==> src/rtl/mips_dbg_pkg.sv <==
// Shared encodings for the MIPS run/debug controller: run states, command opcodes and stop causes.
package mips_dbg_pkg;

  localparam logic [1:0] ST_HOLD = 2'b00;
  localparam logic [1:0] ST_STOP = 2'b01;
  localparam logic [1:0] ST_RUN  = 2'b10;
  localparam logic [1:0] ST_STEP = 2'b11;

  localparam logic [1:0] OP_NOP  = 2'b00;
  localparam logic [1:0] OP_RUN  = 2'b01;
  localparam logic [1:0] OP_STEP = 2'b10;
  localparam logic [1:0] OP_HALT = 2'b11;

  localparam logic [2:0] CAUSE_NONE    = 3'd0;
  localparam logic [2:0] CAUSE_RESET   = 3'd1;
  localparam logic [2:0] CAUSE_USER    = 3'd2;
  localparam logic [2:0] CAUSE_STEP    = 3'd3;
  localparam logic [2:0] CAUSE_BREAK   = 3'd4;
  localparam logic [2:0] CAUSE_HALT    = 3'd5;
  localparam logic [2:0] CAUSE_TIMEOUT = 3'd6;

  function automatic logic core_active(input logic [1:0] st);
    return (st == ST_RUN) || (st == ST_STEP);
  endfunction

endpackage

==> src/rtl/mips_bp_match.sv <==
// Breakpoint address/enable registers with a write port and a per-channel PC match vector.
// Match reads the registered values, so a write only affects matching from the next cycle.
module mips_bp_match #(
  parameter int PC_W     = 32,
  parameter int NUM_BP   = 2,
  parameter int BP_IDX_W = 1
) (
  input  logic                clock,
  input  logic                reset,
  input  logic                wr_en_i,
  input  logic [BP_IDX_W-1:0] idx_i,
  input  logic [PC_W-1:0]     addr_i,
  input  logic                enable_i,
  input  logic [PC_W-1:0]     pc_i,
  output logic [NUM_BP-1:0]   match_o
);

  logic [PC_W-1:0]   addr_q [NUM_BP];
  logic [NUM_BP-1:0] en_q;

  // Full-width index compare: out-of-range indices select no channel.
  always_ff @(posedge clock or posedge reset) begin
    if (reset) begin
      for (int i = 0; i < NUM_BP; i++) begin
        addr_q[i] <= '0;
        en_q[i]   <= 1'b0;
      end
    end else if (wr_en_i) begin
      for (int i = 0; i < NUM_BP; i++) begin
        if (idx_i == BP_IDX_W'(i)) begin
          addr_q[i] <= addr_i;
          en_q[i]   <= enable_i;
        end
      end
    end
  end

  always_comb begin
    match_o = '0;
    for (int i = 0; i < NUM_BP; i++) begin
      match_o[i] = en_q[i] && (addr_q[i] == pc_i);
    end
  end

endmodule

==> src/rtl/mips_run_ctrl.sv <==
// Run/debug controller: sequences core reset, gates the core clock-enable and stops the core
// on halt request, breakpoint, cycle timeout, single-step completion or user command.
module mips_run_ctrl
  import mips_dbg_pkg::*;
#(
  parameter int PC_W       = 32,
  parameter int CNT_W      = 32,
  parameter int NUM_BP     = 2,
  parameter int BP_IDX_W   = 1,
  parameter int RST_HOLD   = 4,
  parameter int MAX_CYCLES = 0
) (
  input  logic                clock,
  input  logic                reset,
  input  logic                cmd_valid,
  input  logic [1:0]          cmd_op,
  output logic                cmd_ready,
  input  logic                bp_wr_en,
  input  logic [BP_IDX_W-1:0] bp_idx,
  input  logic [PC_W-1:0]     bp_addr,
  input  logic                bp_enable,
  input  logic [PC_W-1:0]     core_pc,
  input  logic                core_instr_done,
  input  logic                core_halt_req,
  output logic                core_rst,
  output logic                core_en,
  output logic [1:0]          state,
  output logic [2:0]          stop_cause,
  output logic [NUM_BP-1:0]   bp_hit,
  output logic [CNT_W-1:0]    cycle_cnt,
  output logic [CNT_W-1:0]    instr_cnt
);

  localparam int HOLD_W = (RST_HOLD > 1) ? $clog2(RST_HOLD) : 1;

  logic [1:0]        state_q, state_d;
  logic [2:0]        cause_q, cause_d;
  logic [NUM_BP-1:0] hit_q, hit_d;
  logic [CNT_W-1:0]  cyc_q, cyc_d;
  logic [CNT_W-1:0]  ins_q, ins_d;
  logic [HOLD_W-1:0] hold_q, hold_d;
  logic              core_en_q, core_rst_q;
  logic [NUM_BP-1:0] bp_match;
  logic              cmd_fire, user_halt, timeout;

  mips_bp_match #(
    .PC_W     (PC_W),
    .NUM_BP   (NUM_BP),
    .BP_IDX_W (BP_IDX_W)
  ) u_bp (
    .clock    (clock),
    .reset    (reset),
    .wr_en_i  (bp_wr_en && (state_q != ST_HOLD)),
    .idx_i    (bp_idx),
    .addr_i   (bp_addr),
    .enable_i (bp_enable),
    .pc_i     (core_pc),
    .match_o  (bp_match)
  );

  assign cmd_ready = (state_q != ST_HOLD);
  assign cmd_fire  = cmd_valid && cmd_ready;
  assign user_halt = cmd_fire && (cmd_op == OP_HALT);
  // Counter is pre-increment here, so this fires on the MAX_CYCLES-th enabled cycle.
  assign timeout   = (MAX_CYCLES != 0) && ((cyc_q + CNT_W'(1)) == CNT_W'(MAX_CYCLES));

  always_comb begin
    state_d = state_q;
    cause_d = cause_q;
    hit_d   = hit_q;
    hold_d  = hold_q;
    cyc_d   = cyc_q;
    ins_d   = ins_q;
    if (core_en_q && (cyc_q != '1)) cyc_d = cyc_q + CNT_W'(1);
    if (core_en_q && core_instr_done && (ins_q != '1)) ins_d = ins_q + CNT_W'(1);
    case (state_q)
      ST_HOLD: begin
        hold_d = hold_q + HOLD_W'(1);
        if (hold_q == HOLD_W'(RST_HOLD - 1)) state_d = ST_STOP;
      end
      ST_STOP: begin
        if (cmd_fire) begin
          case (cmd_op)
            OP_RUN:  begin state_d = ST_RUN;  cause_d = CAUSE_NONE; hit_d = '0; end
            OP_STEP: begin state_d = ST_STEP; cause_d = CAUSE_NONE; hit_d = '0; end
            OP_NOP, OP_HALT: ;
          endcase
        end
      end
      ST_RUN: begin
        if (core_halt_req) begin
          state_d = ST_STOP; cause_d = CAUSE_HALT;
        end else if (core_instr_done && (|bp_match)) begin
          state_d = ST_STOP; cause_d = CAUSE_BREAK; hit_d = bp_match;
        end else if (timeout) begin
          state_d = ST_STOP; cause_d = CAUSE_TIMEOUT;
        end else if (user_halt) begin
          state_d = ST_STOP; cause_d = CAUSE_USER;
        end
      end
      default: begin
        if (core_halt_req) begin
          state_d = ST_STOP; cause_d = CAUSE_HALT;
        end else if (core_instr_done) begin
          state_d = ST_STOP; cause_d = CAUSE_STEP;
        end else if (user_halt) begin
          state_d = ST_STOP; cause_d = CAUSE_USER;
        end
      end
    endcase
  end

  always_ff @(posedge clock or posedge reset) begin
    if (reset) begin
      state_q    <= ST_HOLD;
      cause_q    <= CAUSE_RESET;
      hit_q      <= '0;
      cyc_q      <= '0;
      ins_q      <= '0;
      hold_q     <= '0;
      core_en_q  <= 1'b0;
      core_rst_q <= 1'b1;
    end else begin
      state_q    <= state_d;
      cause_q    <= cause_d;
      hit_q      <= hit_d;
      cyc_q      <= cyc_d;
      ins_q      <= ins_d;
      hold_q     <= hold_d;
      core_en_q  <= core_active(state_d);
      core_rst_q <= (state_d == ST_HOLD);
    end
  end

  assign core_rst   = core_rst_q;
  assign core_en    = core_en_q;
  assign state      = state_q;
  assign stop_cause = cause_q;
  assign bp_hit     = hit_q;
  assign cycle_cnt  = cyc_q;
  assign instr_cnt  = ins_q;

endmodule

==> config.mk <==
export PLATFORM = ihp-sg13g2
export DESIGN_NAME = mips_run_ctrl
export DESIGN_NICKNAME = d
export VERILOG_FILES = /design/src/rtl/mips_dbg_pkg.sv /design/src/rtl/mips_bp_match.sv /design/src/rtl/mips_run_ctrl.sv
export SDC_FILE = /design/constraint.sdc
export NUM_CORES = 1
export LEC_CHECK = 0
export BUFFER_PORTS_ARGS = -buffer_cell sg13g2_buf_2
export CAP_MARGIN = 10
export CORE_UTILIZATION = 60
export DETAILED_ROUTE_END_ITERATION = 10
export PLACE_DENSITY = 0.85
export SKIP_CTS_REPAIR_TIMING = 1
export SLEW_MARGIN = 10
export SYNTH_ARGS = -nofsm -noshare
export SYNTH_HDL_FRONTEND = slang
export SYNTH_SLANG_ARGS = --single-unit
==> constraint.sdc <==
create_clock -name clock -period 7.9 [get_ports clock]
set_clock_uncertainty 0.05 [all_clocks]
set_input_delay 1.58 -clock clock [delete_from_list [all_inputs] [get_ports clock]]
set_output_delay 1.58 -clock clock [all_outputs]
set_load 0.05 [all_outputs]
==> results of run 1 <==
## through the flow
step,instances,worst slack [ns],total power [mW],util [%],hold slack (ns)
6_report,823,5.04,2.66,76.7,0.238
5_1_grt,823,4.97,2.74,76.7,0.263
4_1_cts,823,5.06,2.66,76.7,0.242
3_5_place_dp,762,4.69,1.79,68.9,0.232
3_3_place_gp,762,4.77,1.77,68.9,0.218
2_1_floorplan,601,3.67,1.66,-,0.206
## state kept, by name, summed over array words and instances, names as in the netlist
name / flops
instr_cnt: 32
core_en: 1
u_bp.addr_q: 64
core_rst: 1
hold_q: 2
bp_hit: 2
cycle_cnt: 32
u_bp.en_q: 2
state: 1
stop_cause: 3
## final cells by class
type	instances	area share (%)
clock inverters	12	0.427
repair buffers	182	10.4
flip-flops and latches	140	44.8
clock buffers	49	9.83
multi-input cells	417	33.7
inverters	23	0.818
## routing by layer
metal / routed length, um / GRT usage, % / part of all wire [%]
Metal3: 10900 / 16.3 / 45
Metal5: 0 / 0 / 0
Metal4: 405 / 0.327 / 1.7
Metal2: 13200 / 26.2 / 54
## power by group
group | internal (mW) | switching [mW]
Combinational | 0.219 | 0.233
Clock | 0.604 | 0.257
Sequential | 1.24 | 0.101
Total | 2.06 | 0.591
## worst max-delay path: stages
cell and delay (ns):
buf_2 0.06, nand2_1 0.04, nor2_1 0.36, buf_1 0.32
buf_1 0.24, buf_1 0.24, mux2_1 0.21
## synthesized netlist by cell type, types with 8 or more instances
cell      count  area (um^2)
a21oi_1      21          191
nand3_1      34          308
nor2_1       30          218
nor4_1        8         87.1
and2_1       10         90.7
and4_1       11          160
nand4_1      30          327
mux2_1       68         1230
dfrbpq_1    140         6860
xor2_1       18          261
buf_1        14          102
xnor2_1     100         1450
nand2_1      31          225
o21ai_1      10         90.7
nor3_1        9         81.6
inv_1        23          125
## path summary, 6_finish.rpt
kind,start,to,slack [ns],cells past startpoint
worst max-delay path,bp_wr_en,u_bp.addr_q[35]$_DFFE_PP0P_,5.04,7
worst min-delay path,hold_q[1]$_DFFE_PP0P_,hold_q[1]$_DFFE_PP0P_,0.24,1
worst max register to register,state[0]$_DFF_PP0_,u_bp.addr_q[35]$_DFFE_PP0P_,5.85,7
worst min register to register,hold_q[1]$_DFFE_PP0P_,hold_q[1]$_DFFE_PP0P_,0.24,1
max in group asynchronous,reset,instr_cnt[29]$_DFFE_PP0P_,5.22,7
min in group asynchronous,reset,u_bp.addr_q[48]$_DFFE_PP0P_,1.42,2
## logic make-up after synthesis
family	count (synthesis)	synth area share [%]
xor+xnor	118	13.9
flops	140	55.7
compound gates	39	3.11
simple gates	192	14.8
mux	68	10.0
buf+inv	44	2.47
==> summary.txt, run 1 <==
Die
  – Initial Utilization: around three fifths
  – Ports: 148
  – # Taps: 0
  – Core ar.: 19900 um^2
  – Core Rows: 37
  – Die width: 178 um
  – Die Height: 178 um
  – DIE AREA: 31800 um^2

Timing
  – Setup TNS: 0 ns
  – Fmax: 350 MHz
  – RSZ-0062 raised after global routing: false
  – Min Tclk post-route: 2.86 ns
  – Pins over their fanout limit: 1
  – Final Setup Violations: 0
  – Actual slew at the worst max-slew pin: 0.459 ns
  – Hold Violations, Final: 0
  – Rel. slew slack: 81.7%
  – Max Slew Vio Count: 0
  – Final Cycle Share: approximately 36%

Synth
  – Syn Area/Cell: 20.5 um^2
  – Cells after Synth: approximately 600
  – Yosys cell types: 31
  – Main synth FF type: dfrbpq_1
  – Seq/Total Area, Yosys: 55.7%
  – Post-synth net total: 675
  – Mapped cell area: around 12000 um^2
  – #FFs+latches synth: 140
  – Yosys warns: 1

GRT
  – First-pass GRT wire length: between 30 and 40 mm
  – All-Layer GR Usage: 10.5%
  – Vias in the first global route: 5419
  – Largest net degree at the start of global routing: 17
  – Antenna violations before repair: 0
  – GR Overflow Total: 0

Run status
  – Status: finished, violations left
  – Failing checks: max-fanout violations

Layout
  – Leading cell types in the layout, fill and taps excluded: buf_2, dfrbpq_1, xnor2_1
  – Multi-input logic area: 5160 um^2
  – Share of layout cells above drive strength 1: 25.0%
  – Ant. Diodes: 0
  – Nets: between 800 and 900
  – Most common cell after layout, fill and taps aside: buf_2
  – Number of fill cells: 735
  – Fin area: 15300 um^2
  – Reg area: 6860 um^2
  – Layout Area Growth over Synthesis: 24.2%

CTS
  – Clk slew on worst S/H paths: 0.02 ns
  – Root buffer cell: buf_8
  – Htree depth: 5
  – Worst-skew pair later-pin latency: 0.37 ns
  – Cts bufs inserted: between 40 and 50
  – CTS sink cnt: 140
  – CTS tree: built
  – Clock buffer depth: 3

Setup path
  – Critical Path Sink Type: flip-flop
  – Crit-path max FO: 8
  – Startpoint Class: primary input
  – Setup CP Type: in -> reg
  – WP data required: a little over 8 ns
  – WP data arrival: approximately 3.1 ns

Placement
  – IO Port Bufs: 147
  – Detailed placer's ending HPWL: 18.8 mm
  – Routability cong.: 0.534
  – Placement Cell Area: 13700 um^2

Flow run
  – Max-cap viol count: 0

Drt
  – WL/cell: 29.8 um
  – Iteration-0 DRC Markers: 250
  – Vias/cell: 6.25
  – Routed Antenna Nets: 0
  – Residual DRC count: 0
  – Total wire length: 24.5 mm
  – Initial DRT Pass Iterations: 4
  – Via count: 5141

Worst hold path
  – Worst hold path type: reg -> reg

Pwr
  – Leak Pwr: 427 nW
  – Power Dens Cells: 174 nW/um^2
  – Peak VDD IR: 3.43 mV
(Power assumes the default switching activity.)
==> inputs of run 2 (changes only) <==
CORE_UTILIZATION = 55   (was 60)
PLACE_DENSITY = 0.79   (was 0.85)
clock period = 2.8 ns   (was 7.9 ns; I/O delays follow)
==> summary.txt, run 2 (synthesis results as in run 1) <==
Placement
  – Routability cong.: 0.536 (+0.37%)
  – IO Port Bufs: 147 (unchanged)
  – Detailed placer's ending HPWL: 19.5 mm (+3.8%)
  – # placed instances: 765 (+0.39%)

CTS
  – Clk slew on worst S/H paths: 0.02 ns (about the same)
  – CTS tree: built
  – Worst-skew pair later-pin latency: 0.37 ns (about the same)
  – Cts bufs inserted: 49 (unchanged)
  – Clock buffer depth: 3 (unchanged)
  – Root buffer cell: buf_8
  – CTS sink cnt: 140 (unchanged)
  – Htree depth: 5 (unchanged)

Drt
  – Total wire length: 24.7 mm (+0.51%)
  – Initial DRT Pass Iterations: 4 (unchanged)
  – Residual DRC count: 0 (unchanged)
  – Metal3 wire length: 10.7 mm (-2.1%)
  – Vias/cell: 6.25 (+0.10%)
  – Length of routed Metal4 wiring: 547 um (+35%)
  – WL/cell: 29.9 um (+0.14%)
  – Iteration-0 DRC Markers: 336 (+34%)
  – Via count: 5165 (+0.47%)
  – Metal2 wire length: 13.4 mm (+1.5%)
  – Max layer used: Metal5
  – Routed Antenna Nets: 0 (unchanged)

Setup path
  – Worst r2r path cells: 6 (-1)
  – Reg-to-reg slack, setup: 1.17 ns (-4.68 ns)
  – WP data arrival: 1.83 ns (-1.22 ns)
  – Crit-path max FO: 5 (-3)
  – Worst reg2reg path endpoint: cycle_cnt[25]$_DFFE_PP0P_
  – Setup CP Type: in -> reg
  – WP data required: 2.97 ns (-5.12 ns)
  – RR Startpoint: cycle_cnt[7]$_DFFE_PP0P_
  – Startpoint Class: primary input
  – Critical Path Sink Type: flip-flop

Layout
  – Final non-filler cell total: 826 (+0.36%)
  – Reg with most FFs: u_bp.addr_q
  – Leading cell types in the layout, fill and taps excluded: buf_2, dfrbpq_1, xnor2_1
  – Share of layout cells above drive strength 1: 25.3% (+0.27 points)
  – Number of fill cells: 931 (+27%)
  – Nets: 890 (+0.34%)
  – Ant. Diodes: 0 (unchanged)
  – Max reg flops: 64 (unchanged)
  – Utilization after layout: 69.6% (-7.1 points)
  – Layout Area Growth over Synthesis: 24.4%
  – Most common cell after layout, fill and taps aside: buf_2

Die
  – Initial Utilization: 56.0% (-5.8 points)
  – Core Rows: 39 (+5.4%)
  – # Taps: 0 (unchanged)
  – Die Height: 185 um (+3.6%)
  – DIE AREA: 34100 um^2 (+7.3%)
  – Core ar.: 22000 um^2 (+10%)
  – Die width: 185 um (+3.6%)
  – Ports: 148 (unchanged)

GRT
  – Largest net degree at the start of global routing: 17 (unchanged)
  – Vias in the first global route: 5531 (+2.1%)
  – Antenna violations before repair: 0 (unchanged)
  – First-pass GRT wire length: 38.3 mm (+0.80%)
  – All-Layer GR Usage: 9.83% (-0.63 points)
  – GR Overflow Total: 0 (unchanged)

Worst hold path
  – Hold Startpoint: hold_q[1]$_DFFE_PP0P_
  – Worst hold path type: reg -> reg
  – Hold EP: hold_q[1]$_DFFE_PP0P_
  – Hold path depth: 1 (unchanged)

Pwr
  – Peak VDD IR: 5.65 mV (+65%)
  – Power, Total: 7.49 mW (+180%)
  – Leak Pwr: 546 nW (+28%)
  – Power Dens Cells: 489 nW/um^2 (+180%)

Timing
  – Min Tclk post-route: 1.66 ns
  – Actual slew at the worst max-slew pin: 0.358 ns (-0.101 ns)
  – Fmax: 601 MHz
  – Final Setup Violations: 0 (unchanged)
  – Rel. slew slack: 85.7% (+4.0 points)
  – Worst Hold Slack: 0.225 ns (-0.0128 ns)
  – Setup TNS: 0 ns (unchanged)
  – Pins over their fanout limit: 1 (unchanged)
  – RSZ-0062 raised after global routing: false
  – Hold Violations, Final: 0 (unchanged)
  – Final Cycle Share: around three fifths
  – Max Slew Vio Count: 0 (unchanged)

Run status
  – Failing checks: max-fanout violations
  – Status: finished, violations left

Flow run
  – Max-cap viol count: 0 (unchanged)
run 2: cell count changes in the layout (fill, tap and decap cells not counted), sizes merged:
cell | before | now
buf | 231 | 234
run 2: metal layers:
| metal | GRT usage, % | vias up |
|---|---|---|
| Metal1 | - | 2622 |
| Metal2 | 25.3 | 2427 |
| Metal3 | 14.9 | 114 |
| Metal4 | 0.224 | 2 |
| Metal5 | 0 | - |
run 2: per-stage QoR:
step / setup slack, ns / instance area, um^2
final: 1.14 / 15300
after global routing: 1.03 / 15300
after CTS: 1.14 / 15300
after detailed placement: 0.784 / 13800
after global placement: 0.885 / 13800
after floorplan: 0.761 / 12300
run 2: critical path, stage by stage:
cell and delay, ns:
buf_2 0.07, xnor2_1 0.11, nand4_1 0.16, nor4_1 0.36
and4_1 0.24, o21ai_1 0.14, a221oi_1 0.19
run 2: how the worst max path moves through the flow:
stage	from	end	slack, ns	cells after the start
floorplan	reset	bp_hit[0]$_DFFE_PP0P_	0.76	1
global placement	core_pc[5]	stop_cause[0]$_DFFE_PP1P_	0.88	7
detailed placement	core_pc[5]	stop_cause[0]$_DFFE_PP1P_	0.78	7
CTS	core_pc[5]	stop_cause[0]$_DFFE_PP1P_	1.14	7
global route	core_pc[5]	stop_cause[0]$_DFFE_PP1P_	1.03	7
finish	core_pc[5]	stop_cause[0]$_DFFE_PP1P_	1.14	7
run 2: layout make-up:
type / count / area [um^2] / share of cell area, %
Clock buffer: 49 / 1500 / 9.82
Sequential cell: 140 / 6860 / 44.8
Clock inverter: 12 / 65.3 / 0.426
Multi-Input combinational cell: 417 / 5160 / 33.6
Timing Repair Buffer: 185 / 1610 / 10.5
Inverter: 23 / 127 / 0.829
run 2: power by group:
part           internal [mW]  switching [mW]
Combinational          0.621           0.663
Sequential              3.50           0.278
Clock                   1.70           0.718
Total                   5.83            1.66
==> inputs of run 3 (changes only) <==
CORE_UTILIZATION = 50   (was 55)
PLACE_DENSITY = 0.75   (was 0.79)
clock period = 1.4 ns   (was 2.8 ns; I/O delays follow)
==> summary.txt, run 3 (synthesis results as in run 1) <==
Run status
  – Status: finished, violations left
  – Failing checks: max-fanout violations, negative setup slack

Setup path
  – Critical Path Sink Type: flip-flop
  – Reg-to-reg slack, setup: -0.06 ns (-1.23 ns)
  – WP data required: 1.60 ns (-1.37 ns)
  – Startpoint Class: flip-flop
  – Crit-path max FO: 5 (unchanged)
  – Worst reg2reg path endpoint: cycle_cnt[18]$_DFFE_PP0P_
  – Worst r2r path cells: 8 (+2)
  – WP data arrival: 1.66 ns (-0.17 ns)
  – RR Startpoint: cycle_cnt[9]$_DFFE_PP0P_
  – Setup CP Type: reg -> reg

Layout
  – Share of layout cells above drive strength 1: 30.7% (+5.4 points)
  – Nets: 981 (+10%)
  – Final non-filler cell total: 919 (+11%)
  – Ant. Diodes: 0 (unchanged)
  – Max reg flops: 64 (unchanged)
  – Leading cell types in the layout, fill and taps excluded: buf_2, buf_1, dfrbpq_1
  – Utilization after layout: 67.3% (-2.3 points)
  – Most common cell after layout, fill and taps aside: buf_2
  – Layout Area Growth over Synthesis: 32.5%
  – Reg with most FFs: u_bp.addr_q

Timing
  – Max Slew Vio Count: 0 (unchanged)
  – Final Cycle Share: 104%
  – Worst Hold Slack: 0.0582 ns (-0.167 ns)
  – Actual slew at the worst max-slew pin: 0.249 ns (-0.109 ns)
  – Pins over their fanout limit: 1 (unchanged)
  – Rel. slew slack: 90.1% (+4.4 points)
  – Final Setup Violations: 6 (+6)
  – Min Tclk post-route: 1.46 ns
  – Final setup margin: -0.0588 ns (-1.19 ns)
  – Fmax: 685 MHz
  – RSZ-0062 raised after global routing: true
  – Hold Violations, Final: 0 (unchanged)

Drt
  – WL/cell: 28.7 um (-3.9%)
  – Length of routed Metal4 wiring: 723 um (+32%)
  – Residual DRC count: 0 (unchanged)
  – Iteration-0 DRC Markers: 288 (-14%)
  – Routed Antenna Nets: 0 (unchanged)
  – Total wire length: 26.4 mm (+6.9%)
  – Vias/cell: 5.94 (-5.0%)
  – Metal2 wire length: 14.0 mm (+4.3%)
  – Initial DRT Pass Iterations: 4 (unchanged)
  – Metal3 wire length: 11.7 mm (+9.0%)
  – Via count: 5458 (+5.7%)

CTS
  – Clk slew on worst S/H paths: 0.02 ns (about the same)
  – Cts bufs inserted: 49 (unchanged)
  – CTS tree: built
  – Root buffer cell: buf_8
  – Worst-skew pair later-pin latency: 0.37 ns (about the same)
  – Htree depth: 5 (unchanged)
  – Clock buffer depth: 3 (unchanged)
  – CTS sink cnt: 140 (unchanged)

Die
  – # Taps: 0 (unchanged)
  – Core Rows: 41 (+5.1%)
  – Ports: 148 (unchanged)
  – Core ar.: 24300 um^2 (+10%)
  – Die width: 192 um (+4.0%)
  – Die Height: 192 um (+4.0%)
  – Initial Utilization: 50.8% (-5.2 points)
  – DIE AREA: 36900 um^2 (+8.1%)

Placement
  – # placed instances: 823 (+7.6%)
  – IO Port Bufs: 147 (unchanged)
  – Routability cong.: 0.537 (+0.32%)
  – Placement Setup Slack: -0.173 ns (-0.956 ns)
  – Detailed placer's ending HPWL: 20.0 mm (+2.7%)

Pwr
  – Power Dens Cells: 939 nW/um^2 (+92%)
  – Peak VDD IR: 10.1 mV (+79%)
  – Leak Pwr: 631 nW (+16%)
  – Power, Total: 15.3 mW (+100%)

GRT
  – GR Overflow Total: 0 (unchanged)
  – Largest net degree at the start of global routing: 17 (unchanged)
  – Vias in the first global route: 5608 (+1.4%)
  – All-Layer GR Usage: 9.40% (-0.44 points)
  – Antenna violations before repair: 0 (unchanged)
  – First-pass GRT wire length: 39.5 mm (+3.3%)

Worst hold path
  – Hold path depth: 2 (+1)
  – Hold Startpoint: bp_addr[1]
  – Worst hold path type: in -> reg
  – Hold EP: u_bp.addr_q[1]$_DFFE_PP0P_

Flow run
  – Max-cap viol count: 0 (unchanged)
## run 3: cell count changes in the layout (fill, tap and decap cells not counted), moves of 7 or more
cell	change
buf_1	+70
buf_2	+10
buf_4	+8
dfrbpq_1	-37
dfrbpq_2	+37
nor4_1	-7
nor4_2	+7
## run 3: power breakdown
group	total [mW]	switching (mW)	internal [mW]
registers	7.61	0.562	7.05
logic	2.82	1.41	1.41
clock network	4.91	1.48	3.43
## run 3: cell type report
| class | instances | area (um^2) |
|---|---|---|
| fillers | 1099 | 7920 |
| flip-flops and latches | 140 | 6930 |
| multi-input cells | 417 | 5260 |
| repair buffers | 276 | 2430 |
| clock buffers | 51 | 1520 |
| inverters | 23 | 131 |
| clock inverters | 12 | 65.3 |
## run 3: worst max-delay path, stage by stage (launching register included)
cell,delay (ns)
dfrbpq_2,0.20
nand4_1,0.19
nor3_2,0.20
buf_1,0.12
nand3_1,0.12
a21oi_2,0.14
buf_1,0.11
nand3_1,0.10
xnor2_1,0.11
## run 3: layer usage
metal | vias to the layer above | part of all wire, % | track usage (%)
Metal1 | 2820 | - | -
Metal2 | 2513 | 53 | 23.5
Metal3 | 122 | 44 | 14.9
Metal4 | 3 | 2.7 | 0.0848
Metal5 | - | 0.023 | 0
## run 3: through the flow
step                TNS, ns  area [um^2]
global route          -1.36        16300
global placement      -1.01        14400
detailed placement    -1.11        14400
CTS                  -0.122        16000
floorplan           -0.0148        12400
finish               -0.106        16300
## run 3: worst max-delay path by stage
stage	from	to	slack, ns	depth (start not counted)
after global routing	cycle_cnt[9]$_DFFE_PP0P_	cycle_cnt[18]$_DFFE_PP0P_	-0.16	8
after floorplan	cycle_cnt[6]$_DFFE_PP0P_	cycle_cnt[28]$_DFFE_PP0P_	-0.01	7
after CTS	cycle_cnt[8]$_DFFE_PP0P_	cycle_cnt[28]$_DFFE_PP0P_	-0.06	7
after global placement	core_pc[18]	stop_cause[0]$_DFFE_PP1P_	-0.16	7
after detailed placement	core_pc[13]	stop_cause[0]$_DFFE_PP1P_	-0.17	7
final	cycle_cnt[9]$_DFFE_PP0P_	cycle_cnt[18]$_DFFE_PP0P_	-0.06	8
